<file path="config.mk">
export PLATFORM = ihp-sg13g2
export DESIGN_NAME = umstr_chan_packer
export DESIGN_NICKNAME = d
export VERILOG_FILES = /design/src/rtl/umstr_chan_packer.sv
export SDC_FILE = /design/constraint.sdc
export NUM_CORES = 2
export LEC_CHECK = 0
export BUFFER_PORTS_ARGS = -buffer_cell sg13g2_buf_4
export CAP_MARGIN = 20
export CORE_UTILIZATION = 40
export DETAILED_ROUTE_END_ITERATION = 10
export SLEW_MARGIN = 20
export SYNTH_ARGS = -nofsm -noshare
export SYNTH_HDL_FRONTEND = slang
export SYNTH_SLANG_ARGS = --single-unit
</file>
<file path="constraint.sdc">
create_clock -name clk -period 1.5 [get_ports clk]
set_input_delay 0.3 -clock clk [delete_from_list [all_inputs] [get_ports clk]]
set_output_delay 0.3 -clock clk [all_outputs]
set_load 0.1 [all_outputs]
</file>
<file path="src/rtl/umstr_chan_packer.sv">
// umstr_chan_packer: tags a user stream with per-channel destination and
// global source addressing. The header is looked up on the SOP beat and held
// until that packet's tlast. Packets on disabled channels are consumed and
// counted as drops. Two-stage pipeline, one beat per clock.
module umstr_chan_packer #(
  parameter int ID_WIDTH   = 4,
  parameter int DATA_WIDTH = 32,
  parameter int KEEP_WIDTH = DATA_WIDTH / 8
) (
  input  logic                  clk,
  input  logic                  reset,
  input  logic [47:0]           cntrl_mac_src_i,
  input  logic [31:0]           cntrl_ip_src_i,
  input  logic [15:0]           cntrl_port_src_i,
  input  logic [ID_WIDTH-1:0]   cntrl_addr_cell_dest_i,
  input  logic [47:0]           cntrl_mac_dest_i,
  input  logic [31:0]           cntrl_ip_dest_i,
  input  logic [15:0]           cntrl_port_dest_i,
  input  logic                  cntrl_chan_en_i,
  input  logic [3:0]            cntrl_cell_dest_wr_i,
  output logic [47:0]           cntrl_mac_dest_rdata_o,
  output logic [31:0]           cntrl_ip_dest_rdata_o,
  output logic [15:0]           cntrl_port_dest_rdata_o,
  output logic                  cntrl_chan_en_rdata_o,
  input  logic                  stat_clr_i,
  output logic [31:0]           stat_tx_pkt_o,
  output logic [31:0]           stat_drop_pkt_o,
  input  logic [ID_WIDTH-1:0]   user_in_tid_i,
  input  logic [DATA_WIDTH-1:0] user_in_tdata_i,
  input  logic [KEEP_WIDTH-1:0] user_in_tkeep_i,
  input  logic                  user_in_tvld_i,
  input  logic                  user_in_tlast_i,
  output logic                  user_in_trdy_o,
  output logic [47:0]           hdr_mac_dest_o,
  output logic [47:0]           hdr_mac_src_o,
  output logic [31:0]           hdr_ip_dest_o,
  output logic [31:0]           hdr_ip_src_o,
  output logic [15:0]           hdr_port_dest_o,
  output logic [15:0]           hdr_port_src_o,
  output logic [ID_WIDTH-1:0]   hdr_tid_o,
  output logic [DATA_WIDTH-1:0] user_out_tdata_o,
  output logic [KEEP_WIDTH-1:0] user_out_tkeep_o,
  output logic                  user_out_tvld_o,
  output logic                  user_out_tlast_o,
  input  logic                  user_out_rdy_i
);

  localparam int NCH = 2 ** ID_WIDTH;

  // destination tables (not reset; software fills them before enabling)
  logic [47:0] mac_ram  [NCH];
  logic [31:0] ip_ram   [NCH];
  logic [15:0] port_ram [NCH];
  logic [NCH-1:0] en_reg;
  logic [NCH-1:0] en_wr_sel;

  // pipeline-side table read results, aligned with stage 1
  logic [47:0] mac_q_reg;
  logic [31:0] ip_q_reg;
  logic [15:0] port_q_reg;
  logic        en_q_reg;

  // control readback registers
  logic [47:0] mac_rd_reg;
  logic [31:0] ip_rd_reg;
  logic [15:0] port_rd_reg;
  logic        en_rd_reg;

  // stage 1
  logic                  s1_vld_reg;
  logic                  s1_sop_reg;
  logic                  s1_last_reg;
  logic [ID_WIDTH-1:0]   s1_tid_reg;
  logic [DATA_WIDTH-1:0] s1_data_reg;
  logic [KEEP_WIDTH-1:0] s1_keep_reg;

  // input-side SOP tracking and packet drop state
  logic sop_reg;
  logic drop_reg;

  // stage 2 (output)
  logic                  out_vld_reg;
  logic                  out_last_reg;
  logic [DATA_WIDTH-1:0] out_data_reg;
  logic [KEEP_WIDTH-1:0] out_keep_reg;
  logic [47:0]           hdr_mac_dest_reg, hdr_mac_src_reg;
  logic [31:0]           hdr_ip_dest_reg, hdr_ip_src_reg;
  logic [15:0]           hdr_port_dest_reg, hdr_port_src_reg;
  logic [ID_WIDTH-1:0]   hdr_tid_reg;

  logic [31:0] tx_cnt_reg;
  logic [31:0] drop_cnt_reg;

  logic                rdy;
  logic                accept;
  logic                xfer;
  logic                drop_now;
  logic [ID_WIDTH-1:0] rd_addr;

  assign rdy    = !out_vld_reg || user_out_rdy_i;
  assign accept = user_in_tvld_i && rdy;
  assign xfer   = rdy && s1_vld_reg;
  // a stalled stage 1 keeps re-reading its own channel so the lookup stays aligned
  assign rd_addr  = (s1_vld_reg && !rdy) ? s1_tid_reg : user_in_tid_i;
  // SOP beats decide the drop from the freshly read enable; later beats inherit it
  assign drop_now = s1_sop_reg ? !en_q_reg : drop_reg;

  // per-channel enable write decode
  genvar gi;
  generate
    for (gi = 0; gi < NCH; gi++) begin : g_en_sel
      assign en_wr_sel[gi] = cntrl_cell_dest_wr_i[3] && (cntrl_addr_cell_dest_i == ID_WIDTH'(gi));
    end
  endgenerate

  // table RAM writes
  always_ff @(posedge clk) begin
    if (cntrl_cell_dest_wr_i[0]) mac_ram[cntrl_addr_cell_dest_i]  <= cntrl_mac_dest_i;
    if (cntrl_cell_dest_wr_i[1]) ip_ram[cntrl_addr_cell_dest_i]   <= cntrl_ip_dest_i;
    if (cntrl_cell_dest_wr_i[2]) port_ram[cntrl_addr_cell_dest_i] <= cntrl_port_dest_i;
  end

  // registered read-first RAM reads for the pipeline and for control readback
  always_ff @(posedge clk) begin
    mac_q_reg   <= mac_ram[rd_addr];
    ip_q_reg    <= ip_ram[rd_addr];
    port_q_reg  <= port_ram[rd_addr];
    mac_rd_reg  <= mac_ram[cntrl_addr_cell_dest_i];
    ip_rd_reg   <= ip_ram[cntrl_addr_cell_dest_i];
    port_rd_reg <= port_ram[cntrl_addr_cell_dest_i];
  end

  // enable flop vector and its two registered read ports
  always_ff @(posedge clk) begin
    if (reset) begin
      en_reg    <= '0;
      en_q_reg  <= 1'b0;
      en_rd_reg <= 1'b0;
    end else begin
      en_reg    <= (en_reg & ~en_wr_sel) | (en_wr_sel & {NCH{cntrl_chan_en_i}});
      en_q_reg  <= en_reg[rd_addr];
      en_rd_reg <= en_reg[cntrl_addr_cell_dest_i];
    end
  end

  // SOP tracking on accepted input beats
  always_ff @(posedge clk) begin
    if (reset) begin
      sop_reg <= 1'b1;
    end else if (accept) begin
      sop_reg <= user_in_tlast_i;
    end
  end

  // stage 1 register
  always_ff @(posedge clk) begin
    if (reset) begin
      s1_vld_reg  <= 1'b0;
      s1_sop_reg  <= 1'b0;
      s1_last_reg <= 1'b0;
      s1_tid_reg  <= '0;
      s1_data_reg <= '0;
      s1_keep_reg <= '0;
    end else if (rdy) begin
      s1_vld_reg <= user_in_tvld_i;
      if (user_in_tvld_i) begin
        s1_sop_reg  <= sop_reg;
        s1_last_reg <= user_in_tlast_i;
        s1_tid_reg  <= user_in_tid_i;
        s1_data_reg <= user_in_tdata_i;
        s1_keep_reg <= user_in_tkeep_i;
      end
    end
  end

  // stage 2: output beat, drop flag and header latch
  always_ff @(posedge clk) begin
    if (reset) begin
      out_vld_reg       <= 1'b0;
      out_last_reg      <= 1'b0;
      out_data_reg      <= '0;
      out_keep_reg      <= '0;
      drop_reg          <= 1'b0;
      hdr_mac_dest_reg  <= '0;
      hdr_mac_src_reg   <= '0;
      hdr_ip_dest_reg   <= '0;
      hdr_ip_src_reg    <= '0;
      hdr_port_dest_reg <= '0;
      hdr_port_src_reg  <= '0;
      hdr_tid_reg       <= '0;
    end else if (rdy) begin
      out_vld_reg <= xfer && !drop_now;
      if (xfer) begin
        drop_reg <= drop_now && !s1_last_reg;
        if (!drop_now) begin
          out_last_reg <= s1_last_reg;
          out_data_reg <= s1_data_reg;
          out_keep_reg <= s1_keep_reg;
        end
        if (s1_sop_reg) begin
          hdr_mac_dest_reg  <= mac_q_reg;
          hdr_ip_dest_reg   <= ip_q_reg;
          hdr_port_dest_reg <= port_q_reg;
          hdr_mac_src_reg   <= cntrl_mac_src_i;
          hdr_ip_src_reg    <= cntrl_ip_src_i;
          hdr_port_src_reg  <= cntrl_port_src_i;
          hdr_tid_reg       <= s1_tid_reg;
        end
      end
    end
  end

  // packet statistics; clear wins over a same-cycle increment
  always_ff @(posedge clk) begin
    if (reset || stat_clr_i) begin
      tx_cnt_reg   <= '0;
      drop_cnt_reg <= '0;
    end else begin
      if (out_vld_reg && user_out_rdy_i && out_last_reg) tx_cnt_reg <= tx_cnt_reg + 32'd1;
      if (xfer && s1_sop_reg && !en_q_reg) drop_cnt_reg <= drop_cnt_reg + 32'd1;
    end
  end

  assign user_in_trdy_o          = rdy;
  assign user_out_tvld_o         = out_vld_reg;
  assign user_out_tlast_o        = out_last_reg;
  assign user_out_tdata_o        = out_data_reg;
  assign user_out_tkeep_o        = out_keep_reg;
  assign hdr_mac_dest_o          = hdr_mac_dest_reg;
  assign hdr_mac_src_o           = hdr_mac_src_reg;
  assign hdr_ip_dest_o           = hdr_ip_dest_reg;
  assign hdr_ip_src_o            = hdr_ip_src_reg;
  assign hdr_port_dest_o         = hdr_port_dest_reg;
  assign hdr_port_src_o          = hdr_port_src_reg;
  assign hdr_tid_o               = hdr_tid_reg;
  assign cntrl_mac_dest_rdata_o  = mac_rd_reg;
  assign cntrl_ip_dest_rdata_o   = ip_rd_reg;
  assign cntrl_port_dest_rdata_o = port_rd_reg;
  assign cntrl_chan_en_rdata_o   = en_rd_reg;
  assign stat_tx_pkt_o           = tx_cnt_reg;
  assign stat_drop_pkt_o         = drop_cnt_reg;

endmodule

</file>
==> impl_metrics.tcl <==
set metrics [dict create \
    status "complete, but fails checks" \
    violations "max-fanout violations, negative setup slack" \
    rsz0062_at_grt "true" \
    syn_inst 6924 \
    area_growth_pct 34.0 \
    path_buf_inv 5 \
    p_per_area_nw_per_um2 692 \
    fin_skew_ns 0.0201 \
    synth_top_area_share 0.549 \
    cp-end-kind "flip-flop" \
    cts_inserted_buffers 343 \
    viasPerCell 6.16 \
    tritoncts "built" \
    grt_overflow_total 0 \
    port_buffers 642 \
    htreeDepth 6 \
    core_um2 464000 \
    worst_slack_ns -0.0929 \
    crit_family "buffers and inverters" \
    critPathRequiredTime_ns 1.83 \
    synth_area_leaders "dfrbpq_1 (55%), mux4_1 (18%), mux2_1 (15%)" \
    root_buffer "buf_16" \
    vias 66800 \
    drc 0 \
    grt_pass1_wl_um 628000 \
    clockBufferDepth 4 \
    yosysUniqueCellTypes 37 \
    reg_top3 "mac_ram: 768 flops, ip_ram: 512 flops, port_ram: 256 flops" \
    worst_pin_slew_ns 0.386 \
    top_register "mac_ram" \
    worstPathCellList "nand3b_1, buf_4, buf_8, mux2_2, buf_16, buf_16, buf_16, mux4_1, a22oi_1, nand2_1" \
    grt_max_degree 17 \
    gp_congestion 0.490 \
    die_height_um 717 \
    dr.pass1.iters 5 \
    drt_wl_total_um 443000 \
    hold_path_class "input port to flip-flop" \
    crit_slowest_cell "mux4_1" \
    maxCapViolations 0 \
    grt_usage 0.106 \
    fin_crit_ns 1.59 \
    slowest_delay_ns 0.22 \
    place_hpwl_um 335000 \
    setup_viol_count_final 104 \
    pin_count 643 \
    critPathKind "flip-flop to flip-flop" \
    die-width_um 717 \
    post-synth-top-count-cell "dfrbpq_1" \
    slew_violations 0 \
    synth_seq_area_share 0.549 \
    ys.flop_type "dfrbpq_1" \
    antenna_found_initial 17 \
    layout.nets 11100 \
    crit_fanout 8 \
    numClockSinks 2089 \
    die_area_um2 515000 \
    initial_utilization 0.401 \
    fillers 22700 \
    num_rows 180 \
    wl_per_cell_um 40.8 \
    power_leakage_nw 15800 \
    maxSlewHeadroom 0.846 \
    yosys.area.top_type "dfrbpq_1" \
    taps 0 \
    insertion_delay_ns 0.47 \
    period_share 1.06 \
    fmax_mhz 628 \
    synth_area_um2 186000 \
    start_kind "flip-flop" \
    hold_violations 0 \
    drive_above_1_share 0.205 \
    synth-seq-cells 2089 \
    pre_cts_ws_ns -0.750 \
    grt_pass1_vias 71900 \
    path_clk_slew_ns 0.02 \
    ys_warn_count 1 \
    drt-initial-drc-count 3051 \
    largest_reg_flops 768 \
    ant_nets 0 \
    synth_common_cells "dfrbpq_1 (2,089), mux2_1 (1,550), mux4_1 (872), nand2_1 (730), buf_1 (366)" \
    worst_path_most_repeated_cell "buf_16" \
    cp.arrival_ns 1.92 \
    drv_fanout 1 \
    vdd_ir_drop_max_uv 16000 \
    whs_ns 0.186 \
    avgSynthCellArea_um2 26.9 \
]
## worst register-to-register path, delay by kind of cell (launching register included)
family                 cells  stage delay (ns)
DFF                        1             0.21
muxes                      2             0.41
and+or+nand+nor            2             0.20
AOI/OAI and AO/OA          1             0.13
buffers and inverters      5             0.50
## cell usage in the layout (no fill, tap or decap), types with 17 or more instances in the layout
cell type	n
tiehi	2089
dfrbpq_1	2063
mux2_1	1545
mux4_1	872
buf_4	812
nand2_1	631
buf_16	599
buf_1	488
buf_8	343
dlygate4sd3_1	226
a21oi_1	221
buf_2	187
a22oi_1	172
nand2_2	102
nor2_1	96
a21oi_2	86
nand3_1	39
dfrbpq_2	26
nor4_2	25
xnor2_1	25
inv_1	24
nor2_2	22
xor2_1	18
and2_1	17
nand4_1	17
## cell families after synthesis
family / Yosys count / synth area share
AOI/OAI and AO/OA: 497 / 0.0260
xor gates and xnor gates: 43 / 0.00335
buffers and inverters: 852 / 0.0486
DFF: 2089 / 0.549
muxes: 2422 / 0.329
other: 1 / 0.0000390
and+or+nand+nor: 1020 / 0.0435
## what timing repair did
action | in CTS | in global routing
endpoints found under the setup margin | 382 | 326
endpoints found under the hold margin | 608 | 0
pin swaps | 162 | 121
hold buffers | 226 | 0
gates cloned | 0 | 0
setup buffers | 51 | 44
resized for setup | 329 | 287
## layer usage
metal   GRT usage  wire, µm  vias up  share of wire
Metal5          0       265        -        0.00060
Metal4   0.000331      5210       30          0.012
Metal3      0.186    211000      844           0.48
Metal2      0.243    226000    31900           0.51
Metal1          -         -    34100              -
## area by class of cell
| type | instances | area (µm²) | area share |
|---|---|---|---|
| Antenna cell | 2 | 10.9 | 0.0000436 |
| Clock inverter | 1 | 5.44 | 0.0000218 |
| Clock buffer | 362 | 16400 | 0.0658 |
| Sequential cell | 2089 | 102000 | 0.410 |
| Multi-Input combinational cell | 3982 | 76000 | 0.304 |
| Timing Repair Buffer | 2293 | 39600 | 0.158 |
| Inverter | 24 | 143 | 0.000574 |
| Tie cell | 2089 | 15200 | 0.0607 |
## report_power, final
part           internal (mW)  switching (mW)
Combinational           13.7            10.4
Clock                   35.1            17.9
Sequential              89.8            5.96
Total                    139            34.2
## path summary, 6_finish.rpt
path,start,endpoint,slack [ns],cells after the start
setup reg to reg,user_out_tvld_o,port_q_reg[7],-0.09,10
setup / recovery,user_out_tvld_o,port_q_reg[7],-0.09,10
hold reg to reg,mac_q_reg[10],hdr_mac_dest_o[10],0.28,2
hold / removal,user_in_tid_i[2],s1_tid_reg[2],0.19,4
## per-stage QoR
step / cell area (µm²) / power [mW] / TNS [ns] / util / std cells
finish: 250000 / 173 / -3.22 / 0.538 / 10800
global route: 250000 / 178 / -24.38 / 0.538 / 10800
CTS: 247000 / 173 / -9.09 / 0.533 / 10800
detailed placement: 223000 / 119 / -198.73 / 0.481 / 10200
global placement: 223000 / 118 / -169.14 / 0.481 / 10200
floorplan: 202000 / 111 / -6.61 / - / 9012
No activity file was read; power rests on OpenSTA's default activity.
